--- src/rtl/cpu_pkg.sv ---
// Shared definitions for the 16-bit bus CPU control path.
// Latency: n/a (types and constants only).
// Backpressure: n/a.
package cpu_pkg;

    // Instruction opcodes, IR[15:12]. Opcodes 0..7 are R-type.
    localparam logic [3:0] OP_ADD = 4'd0;
    localparam logic [3:0] OP_SUB = 4'd1;
    localparam logic [3:0] OP_AND = 4'd2;
    localparam logic [3:0] OP_OR  = 4'd3;
    localparam logic [3:0] OP_XOR = 4'd4;
    localparam logic [3:0] OP_NOT = 4'd5;
    localparam logic [3:0] OP_MOV = 4'd6;
    localparam logic [3:0] OP_CMP = 4'd7;
    localparam logic [3:0] OP_LDI = 4'd8;
    localparam logic [3:0] OP_LD  = 4'd9;
    localparam logic [3:0] OP_ST  = 4'd10;
    localparam logic [3:0] OP_JMP = 4'd11;
    localparam logic [3:0] OP_BZ  = 4'd12;
    localparam logic [3:0] OP_BN  = 4'd13;
    localparam logic [3:0] OP_NOP = 4'd14;
    localparam logic [3:0] OP_HLT = 4'd15;

    // Memory wait budget; the counter width must hold MEM_WAIT_MAX.
    localparam int MEM_WAIT_MAX_DEF = 15;
    localparam int MEM_WAIT_W       = 4;

    typedef enum logic [3:0] {
        FETCH0, FETCH1, FETCH2, DECODE, EX0, EX1, EX2, HALT, FAULT
    } state_t;

    // One cycle's worth of control: bus/latch strobes plus register-file
    // selects (index + enable) and the ALU controls.
    typedef struct packed {
        logic       ir_in;
        logic       pc_in;
        logic       pc_out;
        logic       pc_inc;
        logic       mar_in;
        logic       mdr_in;
        logic       mdr_out;
        logic       y_in;
        logic       z_in;
        logic       z_out;
        logic       imm_out;
        logic       mem_read;
        logic       mem_write;
        logic       halt;
        logic       fault;
        logic       flags_in;
        logic       lat_en;
        logic [2:0] lat_idx;
        logic       drv_en;
        logic [2:0] drv_idx;
        logic [2:0] alu_op;
        logic [1:0] alu_shift;
    } ctl_t;

endpackage

--- src/rtl/reg_sel_decoder.sv ---
// 3-bit register index to 8-bit one-hot select, gated by an enable.
// Latency: combinational. Backpressure: none.
// Ports: idx_i register index, en_i select enable, onehot_o one-hot (all zero when disabled).
module reg_sel_decoder (
    input  logic [2:0] idx_i,
    input  logic       en_i,
    output logic [7:0] onehot_o
);

    assign onehot_o = en_i ? (8'b0000_0001 << idx_i) : 8'b0000_0000;

endmodule

--- src/rtl/control_unit.sv ---
// Fetch/decode/execute sequencer driving the DATA-bus strobes, ALU, PC and memory handshake.
// Latency: 4 fetch/decode cycles + 1..3 execute cycles, plus memory wait cycles.
// Backpressure: stalls in FETCH1 / LD-EX1 / ST-EX2 until mem_ready; faults after MEM_WAIT_MAX waits.
// Ports: clk, reset (async active-low); IR fields opcode/S/shift/rd_1/rd_2/rs_1/rs_2; flag_z/flag_n;
//        mem_ready; strobe outputs; reg_latch/reg_enable one-hot; alu_op/alu_shift/flags_in;
//        mem_read/mem_write; halt; fault.
module control_unit
    import cpu_pkg::*;
#(
    parameter int MEM_WAIT_MAX = MEM_WAIT_MAX_DEF
) (
    input  logic       clk,
    input  logic       reset,
    input  logic [3:0] opcode,
    input  logic       S,
    input  logic [1:0] shift,
    input  logic [2:0] rd_1,
    input  logic [2:0] rd_2,
    input  logic [2:0] rs_1,
    input  logic [2:0] rs_2,
    input  logic       flag_z,
    input  logic       flag_n,
    input  logic       mem_ready,
    output logic       IR_in,
    output logic       PC_in,
    output logic       PC_out,
    output logic       PC_inc,
    output logic       MAR_in,
    output logic       MDR_in,
    output logic       MDR_out,
    output logic       Y_in,
    output logic       Z_in,
    output logic       Z_out,
    output logic       imm_out,
    output logic [7:0] reg_latch,
    output logic [7:0] reg_enable,
    output logic [2:0] alu_op,
    output logic [1:0] alu_shift,
    output logic       flags_in,
    output logic       mem_read,
    output logic       mem_write,
    output logic       halt,
    output logic       fault
);

    state_t                state_q, state_d;
    logic [MEM_WAIT_W-1:0] wait_q, wait_d;
    ctl_t                  ctl_c;     // raw decode of the current state
    ctl_t                  ctl_o;     // forced to zero while reset is held
    logic                  rtype;

    assign rtype = ~opcode[3];

    always_ff @(posedge clk or negedge reset) begin
        if (!reset) begin
            state_q <= FETCH0;
            wait_q  <= '0;
        end else begin
            state_q <= state_d;
            wait_q  <= wait_d;
        end
    end

    always_comb begin
        state_d = state_q;
        wait_d  = wait_q;
        ctl_c   = '0;
        case (state_q)
            FETCH0: begin
                ctl_c.pc_out = 1'b1;
                ctl_c.mar_in = 1'b1;
                state_d      = FETCH1;
            end
            FETCH1: begin
                ctl_c.mem_read = 1'b1;
                if (mem_ready) begin
                    ctl_c.pc_inc = 1'b1;
                    state_d      = FETCH2;
                end
            end
            FETCH2: begin
                ctl_c.mdr_out = 1'b1;
                ctl_c.ir_in   = 1'b1;
                state_d       = DECODE;
            end
            DECODE: state_d = EX0;
            EX0: begin
                state_d = FETCH0;
                if (rtype) begin
                    ctl_c.drv_en  = 1'b1;
                    ctl_c.drv_idx = rs_1;
                    ctl_c.y_in    = 1'b1;
                    state_d       = EX1;
                end else begin
                    case (opcode)
                        OP_LDI: begin
                            ctl_c.imm_out = 1'b1;
                            ctl_c.lat_en  = 1'b1;
                            ctl_c.lat_idx = rd_2;
                        end
                        OP_LD, OP_ST: begin
                            ctl_c.drv_en  = 1'b1;
                            ctl_c.drv_idx = rs_2;
                            ctl_c.mar_in  = 1'b1;
                            state_d       = EX1;
                        end
                        // Flags come from the ALU flag register, which only updates in R-type EX1,
                        // so they are stable while a branch sits in EX0.
                        OP_JMP, OP_BZ, OP_BN: begin
                            if ((opcode == OP_JMP) || (opcode == OP_BZ && flag_z) ||
                                (opcode == OP_BN && flag_n)) begin
                                ctl_c.drv_en  = 1'b1;
                                ctl_c.drv_idx = rs_2;
                                ctl_c.pc_in   = 1'b1;
                            end
                        end
                        OP_HLT:  state_d = HALT;
                        default: state_d = FETCH0;   // NOP
                    endcase
                end
            end
            EX1: begin
                state_d = FETCH0;
                if (rtype) begin
                    ctl_c.drv_en    = 1'b1;
                    ctl_c.drv_idx   = rs_2;
                    ctl_c.alu_op    = opcode[2:0];
                    ctl_c.alu_shift = shift;
                    ctl_c.z_in      = 1'b1;
                    ctl_c.flags_in  = S | (opcode == OP_CMP);
                    state_d         = EX2;
                end else if (opcode == OP_LD) begin
                    ctl_c.mem_read = 1'b1;
                    state_d        = mem_ready ? EX2 : EX1;
                end else if (opcode == OP_ST) begin
                    ctl_c.drv_en  = 1'b1;
                    ctl_c.drv_idx = rd_2;
                    ctl_c.mdr_in  = 1'b1;
                    state_d       = EX2;
                end
            end
            EX2: begin
                state_d = FETCH0;
                if (rtype) begin
                    ctl_c.z_out   = 1'b1;
                    ctl_c.lat_en  = (opcode != OP_CMP);
                    ctl_c.lat_idx = rd_1;
                end else if (opcode == OP_LD) begin
                    ctl_c.mdr_out = 1'b1;
                    ctl_c.lat_en  = 1'b1;
                    ctl_c.lat_idx = rd_2;
                end else if (opcode == OP_ST) begin
                    ctl_c.mem_write = 1'b1;
                    state_d         = mem_ready ? FETCH0 : EX2;
                end
            end
            HALT: ctl_c.halt = 1'b1;
            FAULT: begin
                ctl_c.halt  = 1'b1;
                ctl_c.fault = 1'b1;
            end
            default: state_d = FETCH0;
        endcase

        // Wait counter only moves while a memory access is outstanding; mem_ready elsewhere
        // never reaches it. The last allowed wait cycle diverts to FAULT.
        if (ctl_c.mem_read || ctl_c.mem_write) begin
            if (mem_ready) begin
                wait_d = '0;
            end else begin
                wait_d = wait_q + MEM_WAIT_W'(1);
                if (wait_q == MEM_WAIT_W'(MEM_WAIT_MAX - 1)) begin
                    state_d = FAULT;
                end
            end
        end
    end

    // State is FETCH0 during reset, so outputs are blanked explicitly until release.
    assign ctl_o = reset ? ctl_c : '0;

    assign IR_in     = ctl_o.ir_in;
    assign PC_in     = ctl_o.pc_in;
    assign PC_out    = ctl_o.pc_out;
    assign PC_inc    = ctl_o.pc_inc;
    assign MAR_in    = ctl_o.mar_in;
    assign MDR_in    = ctl_o.mdr_in;
    assign MDR_out   = ctl_o.mdr_out;
    assign Y_in      = ctl_o.y_in;
    assign Z_in      = ctl_o.z_in;
    assign Z_out     = ctl_o.z_out;
    assign imm_out   = ctl_o.imm_out;
    assign mem_read  = ctl_o.mem_read;
    assign mem_write = ctl_o.mem_write;
    assign halt      = ctl_o.halt;
    assign fault     = ctl_o.fault;
    assign flags_in  = ctl_o.flags_in;
    assign alu_op    = ctl_o.alu_op;
    assign alu_shift = ctl_o.alu_shift;

    reg_sel_decoder u_latch_sel (
        .idx_i    (ctl_o.lat_idx),
        .en_i     (ctl_o.lat_en),
        .onehot_o (reg_latch)
    );

    reg_sel_decoder u_drive_sel (
        .idx_i    (ctl_o.drv_idx),
        .en_i     (ctl_o.drv_en),
        .onehot_o (reg_enable)
    );

endmodule

--- config.mk ---
export PLATFORM = ihp-sg13g2
export DESIGN_NAME = control_unit
export DESIGN_NICKNAME = d
export VERILOG_FILES = /design/src/rtl/cpu_pkg.sv /design/src/rtl/reg_sel_decoder.sv /design/src/rtl/control_unit.sv
export SDC_FILE = /design/constraint.sdc
export NUM_CORES = 1
export LEC_CHECK = 0
export ABC_AREA = 1
export BUFFER_PORTS_ARGS = -buffer_cell sg13g2_buf_2
export CAP_MARGIN = 25
export CORE_AREA = 25 25 88 91
export CTS_CLUSTER_SIZE = 6
export DETAILED_ROUTE_END_ITERATION = 8
export DIE_AREA = 0 0 113 116
export PLACE_DENSITY = 0.79
export SYNTH_ARGS = -nofsm -noshare
export SYNTH_HDL_FRONTEND = slang
export SYNTH_SLANG_ARGS = --single-unit
--- constraint.sdc ---
create_clock -name clk -period 1.23 [get_ports clk]
set_input_delay 0.0615 -clock clk [delete_from_list [all_inputs] [get_ports clk]]
set_output_delay 0.0615 -clock clk [all_outputs]
set_load 0.02 [all_outputs]
* Yosys cells after proc, flatten, opt, wreduce, memory -nomap -nowiden
Index checks and enable logic that the tools add are counted.
** Cells by class
- Add/sub/neg operators :: 1
- Equal/unequal tests :: 18
- Shift-type cells :: 2
- Mux-type cells :: 64
- Bitwise operators :: 1
- Reduce and logical (&&, ||, !) cells :: 9
** Operators with widths (number)
- 4-bit 2-to-1 mux :: 14
- 4-bit == test, second input constant :: 9
- 4-bit case mux with 8 select lines :: 1
- 29-bit 2-to-1 mux :: 1
- 1-bit 2-to-1 mux :: 28
- 3-bit 2-to-1 mux :: 8
- 4-bit case mux with 2 select lines :: 3
- 4-bit by 3-bit == test with 1-bit output, second input constant :: 5
- 8-bit 2-to-1 mux :: 2
- 1-bit by 3-bit left shift with 8-bit output, first input constant :: 2
- 5-bit 2-to-1 mux :: 2
- 4-bit by 2-bit == test with 1-bit output, second input constant :: 2
- 1-bit case mux with 2 select lines :: 3
- 3-bit case mux with 2 select lines :: 1
- 4-bit by 1-bit adder with 4-bit output, second input constant :: 1
- 4-bit by 1-bit == test with 1-bit output, second input constant :: 1
- 4-bit zero test :: 1
- 4-bit by 3-bit != test with 1-bit output, second input constant :: 1
- 2-bit OR reduction :: 2
- 1-bit logical OR :: 3
- 3-bit OR reduction :: 1
- 1-bit logical AND :: 2
- 2-bit 2-to-1 mux :: 1
- 1-bit OR :: 1
** Word-level totals
- Bits in registers :: 8
- Input port bits :: 24
- Output and inout port bits :: 37
- Word-level logic and storage cells :: 97

* Depth between registers and ports, before layout
- Depth after elaboration :: 11
- Depth in mapped cells :: 12
- Gate-level depth less buffers :: 12

* Cells and area by module
Synthesis repeated with hierarchy kept, for this count alone.
** Unflattened totals
- Cells, all modules :: 204
- Area total of the unflattened synthesis :: 2039.3 sq um
** Modules (own cells, without submodules)
- control_unit :: instances 1, cells each 170, area each 1749.0 sq um, sequential area each 391.9 sq um
- reg_sel_decoder :: instances 2, cells each 17, area each 145.2 sq um, sequential area each 0.0 sq um

* Worst setup path after synthesis
Ideal clock, no wire load.
- Path kind :: register to output
- Start point :: register state_q[1]
- End point :: output reg_latch[4]
- Arrival :: 1.051 ns
- Required time :: 1.168 ns
- Path slack :: 0.117 ns
- Stages on the path, launching flop included :: 9
- Path buffers :: 0
- Path through :: dfrbpq_1 > inv_1 > nor3_2 > nand2_1 > nor2_2 > inv_1 > o21ai_1 > nand2b_1 > nor2_1
** Between the ends
- Word-level cells in the longest chain between the ends :: 5
- Elaborated cells between the ends (all ways) :: 6
- Classes of those cells :: eq/ne: 2; shift: 1; mux: 3
** RTL lines
- start: declaration :: RTL line control_unit.sv:46 : state_t state_q, state_d;
- start signal: assignment :: RTL line control_unit.sv:59 : state_q <= state_d;
- 4-bit by 3-bit == test with 1-bit output :: RTL line control_unit.sv:68 : case (state_q)
- 4-bit case mux with 2 select lines (*) :: RTL line control_unit.sv:68
- 29-bit 2-to-1 mux (*) :: RTL line control_unit.sv:180 : assign ctl_o = reset ? ctl_c : '0;
- 1-bit by 3-bit left shift with 8-bit output :: RTL line reg_sel_decoder.sv:10 : assign onehot_o = en_i ? (8'b0000_0001 << idx_i) : 8'b0000_0000;
- 8-bit 2-to-1 mux (*) :: RTL line reg_sel_decoder.sv:10
- end: declaration :: RTL line control_unit.sv:35 : output logic [7:0] reg_latch,
Every way passes the cells marked *; elsewhere a longest branch is shown, timed or not.

* Final worst setup path
- Start point :: register state_q[3]
- End point :: output reg_latch[5]
The elaborated chain is that of the path after synthesis.

==> results.py <==
metrics = {
    "clock_network": {
        "htreeDepth": 1,
        "clock_latency_ps": 150,
        "cts_tree": "built",
        "root_buffer": "buf_2",
        "cts_buffers": 3,
        "clock-sinks": 8,
        "path_clk_slew_ps": 50,
        "holdBufCountCts": 0,
        "clockBufferDepth": 2,
    },
    "pwr": {
        "clockPowerShare_pct": 7.3,
        "combPwrFrac_pct": 55.2,
        "power.density_mw_per_mm2": 508,
        "power_frac_seq_pct": 37.5,
        "p_int_w": 0.000877,
        "p_switching_w": 0.000547,
        "ir_drop_mv": 10.7,
        "swShare_pct": 38.4,
        "p_total_w": 0.00142,
        "p_leak_nw": 90.0,
    },
    "global_routing": {
        "grt_max_degree": 9,
        "grt_use_total_pct": 5.58,
        "antenna_found_initial": 0,
        "grt_pass1_wl_um": 8260,
        "grt_pass1_vias": 1330,
        "overflow": 0,
    },
    "logic_synthesis": {
        "synth.distinct_cells": 26,
        "avgSynthCellArea_um2": 9.89,
        "synth_common_cells": "nand2_1, nor2_1, inv_1",
        "ys_warn_count": 1,
        "synth_most_common_cell": "nand2_1",
        "synthTopCellsByArea": "dfrbpq_1, nand2_1, nor2_1",
        "synthCells": 182,
        "synthFlopType": "dfrbpq_1",
        "synth_largest_area_cell": "dfrbpq_1",
        "seq_area_frac_synth_pct": 21.8,
        "netlist_area_mm2": 0.00180,
        "synth_fp_nets": 206,
        "synth-seq-cells": 8,
        "synth_top_area_share_pct": 21.8,
    },
    "sta": {
        "period_needed_ps": 1340,
        "slew_headroom_pct": 90.8,
        "drv_slew": 0,
        "rsz0062_at_grt": "yes",
        "setup_ws_ps": -105,
        "tns_ps": -1390,
        "post-route-period-util_pct": 109,
        "fin_worst_skew_ps": 6.31,
        "max_freq_mhz": 749,
        "finalHoldViolCount": 0,
        "worstMarginPinSlew_ps": 230,
        "drv_fanout": 0,
        "finalSetupViolCount": 21,
    },
    "floorplan": {
        "die_y_um": 116,
        "initial_utilization_pct": 44.9,
        "dieArea_mm2": 0.0131,
        "tap_cells": 0,
        "rows": 17,
        "die_w_um": 113,
        "pin_count": 61,
        "core_area_mm2": 0.00401,
    },
    "finish": {
        "design_area_mm2": 0.00280,
        "insertedDiodeCount": 0,
        "multi_input_area_mm2": 0.00133,
        "seqCellArea_um2": 397,
        "fin_nets": 308,
        "drive_gt1_share_pct": 40.8,
        "nFillCells": 236,
        "areaGrowthSynthToFinish_pct": 55.6,
    },
    "routing": {
        "drc_errors": 0,
        "ant_nets": 0,
        "vias": 1431,
        "wl_per_cell_um": 20.5,
        "routed_wl_um": 5780,
        "vias_per_cell": 5.07,
        "drt-initial-drc-count": 62,
        "dr.pass1.iters": 4,
    },
    "worst_setup_path": {
        "reg2reg_depth": 12,
        "worstSetupEndpointType": "primary output",
        "path_class": "reg -> out",
        "cp_max_fo": 4,
        "cp-startpoint": "state_q[3]",
        "crit_arrival_ps": 1270,
        "ff2ff_setup_slack_ps": -70,
        "r2r_start": "state_q[1]",
        "start_kind": "flop",
        "regToRegEndpoint": "state_q[1]",
        "cp.required_ps": 1170,
    },
    "placement": {
        "port-buffer-count": 60,
        "dp_hpwl_um": 4630,
        "pre_cts_ws_ps": 15.1,
        "place_congestion": 0.542,
        "dpl_cell_area_mm2": 0.00248,
    },
    "min_path": {
        "whs_path_depth": 2,
        "min_from": "mem_ready",
        "worst_hold_path.endpoint": "wait_q[2]",
        "hold_path_class": "in -> reg",
    },
    "outcome": {
        "status": "complete, but fails checks",
        "violations": "negative setup slack",
    },
    "flow_run": {
        "max_cap_viol_count": 0,
    },
}
==> area by class of cell <==
class	count	share of cell area [%]
Inverter	31	6.87
Sequential cell	8	14.2
Timing Repair Buffer	98	30.5
Multi-Input combinational cell	142	47.5
Clock buffer	3	0.972
==> power by group through the flow <==
stage,Combinational [W],Sequential [W],Clock (W)
CTS,0.000612,0.000530,0.000103
global route,0.000860,0.000542,0.000115
detailed placement,0.000600,0.000533,0
global placement,0.000598,0.000527,0
floorplan,0.000379,0.000523,0
finish,0.000787,0.000534,0.000104
==> cell families (layout without fill, tap and decap cells) <==
| logic type | count (synthesis) | count (layout) | share of synthesized area (%) |
|---|---|---|---|
| simple gates | 119 | 119 | 54.2 |
| buf+inv | 32 | 132 | 10.6 |
| compound gates | 20 | 20 | 11.0 |
| flops | 8 | 8 | 21.8 |
| xor+xnor | 3 | 3 | 2.42 |
==> stage by stage <==
step | hold WS [ps] | util, % | std cells
floorplan | 133 | - | 182
global placement | 238 | 61.8 | 260
detailed placement | 239 | 61.8 | 260
CTS | 73.9 | 63.2 | 264
global route | 86.9 | 69.9 | 282
finish | 75.6 | 69.9 | 282
==> worst max-delay path: stages, from the launching register on <==
cell and delay, ps:
dfrbpq_2 190, inv_2 30, nand2_2 60, nor3_2 140
nand2_1 90, o21ai_1 80, buf_1 100, a22oi_1 60
nand2b_1 150, nor2_1 90, buf_2 110
==> sequential cells by signal (all words and copies together) (netlist names) <==
| register | flops |
|---|---|
| state_q | 4 |
| wait_q | 4 |
==> placed cells by master, fill, tap and decap left out, types with 3 or more instances in the layout <==
cell type / count
nor3_2: 6
dfrbpq_1: 5
buf_2: 64
nand2_2: 18
nor2b_1: 7
nor2_2: 9
inv_2: 10
nor4_1: 3
nand2_1: 29
nor2_1: 29
inv_1: 20
o21ai_1: 8
a21oi_1: 6
nand3_1: 9
a22oi_1: 4
buf_1: 35
dfrbpq_2: 3
==> worst max path at each step <==
| stage | slack, ps | end |
|---|---|---|
| after floorplan | 120 | reg_latch[4] |
| after global placement | 40 | reg_enable[1] |
| after detailed placement | 20 | reg_latch[5] |
| after CTS | -130 | reg_latch[5] |
| after global routing | -210 | reg_latch[5] |
| final | -110 | reg_latch[5] |
==> routing by layer <==
layer	GRT usage (%)	vias up	routed length, um
Metal1	-	783	-
Metal2	14.7	616	3420
Metal3	8.29	32	2190
Metal4	0	0	181
Metal5	0	-	0
==> timing repair <==
action / CTS / global route
setup buffers: 1 / 18
resized for setup: 7 / 30
setup endpoints to repair: 19 / 31
pin swaps: 8 / 12
Power figures use the tool's default switching activity.
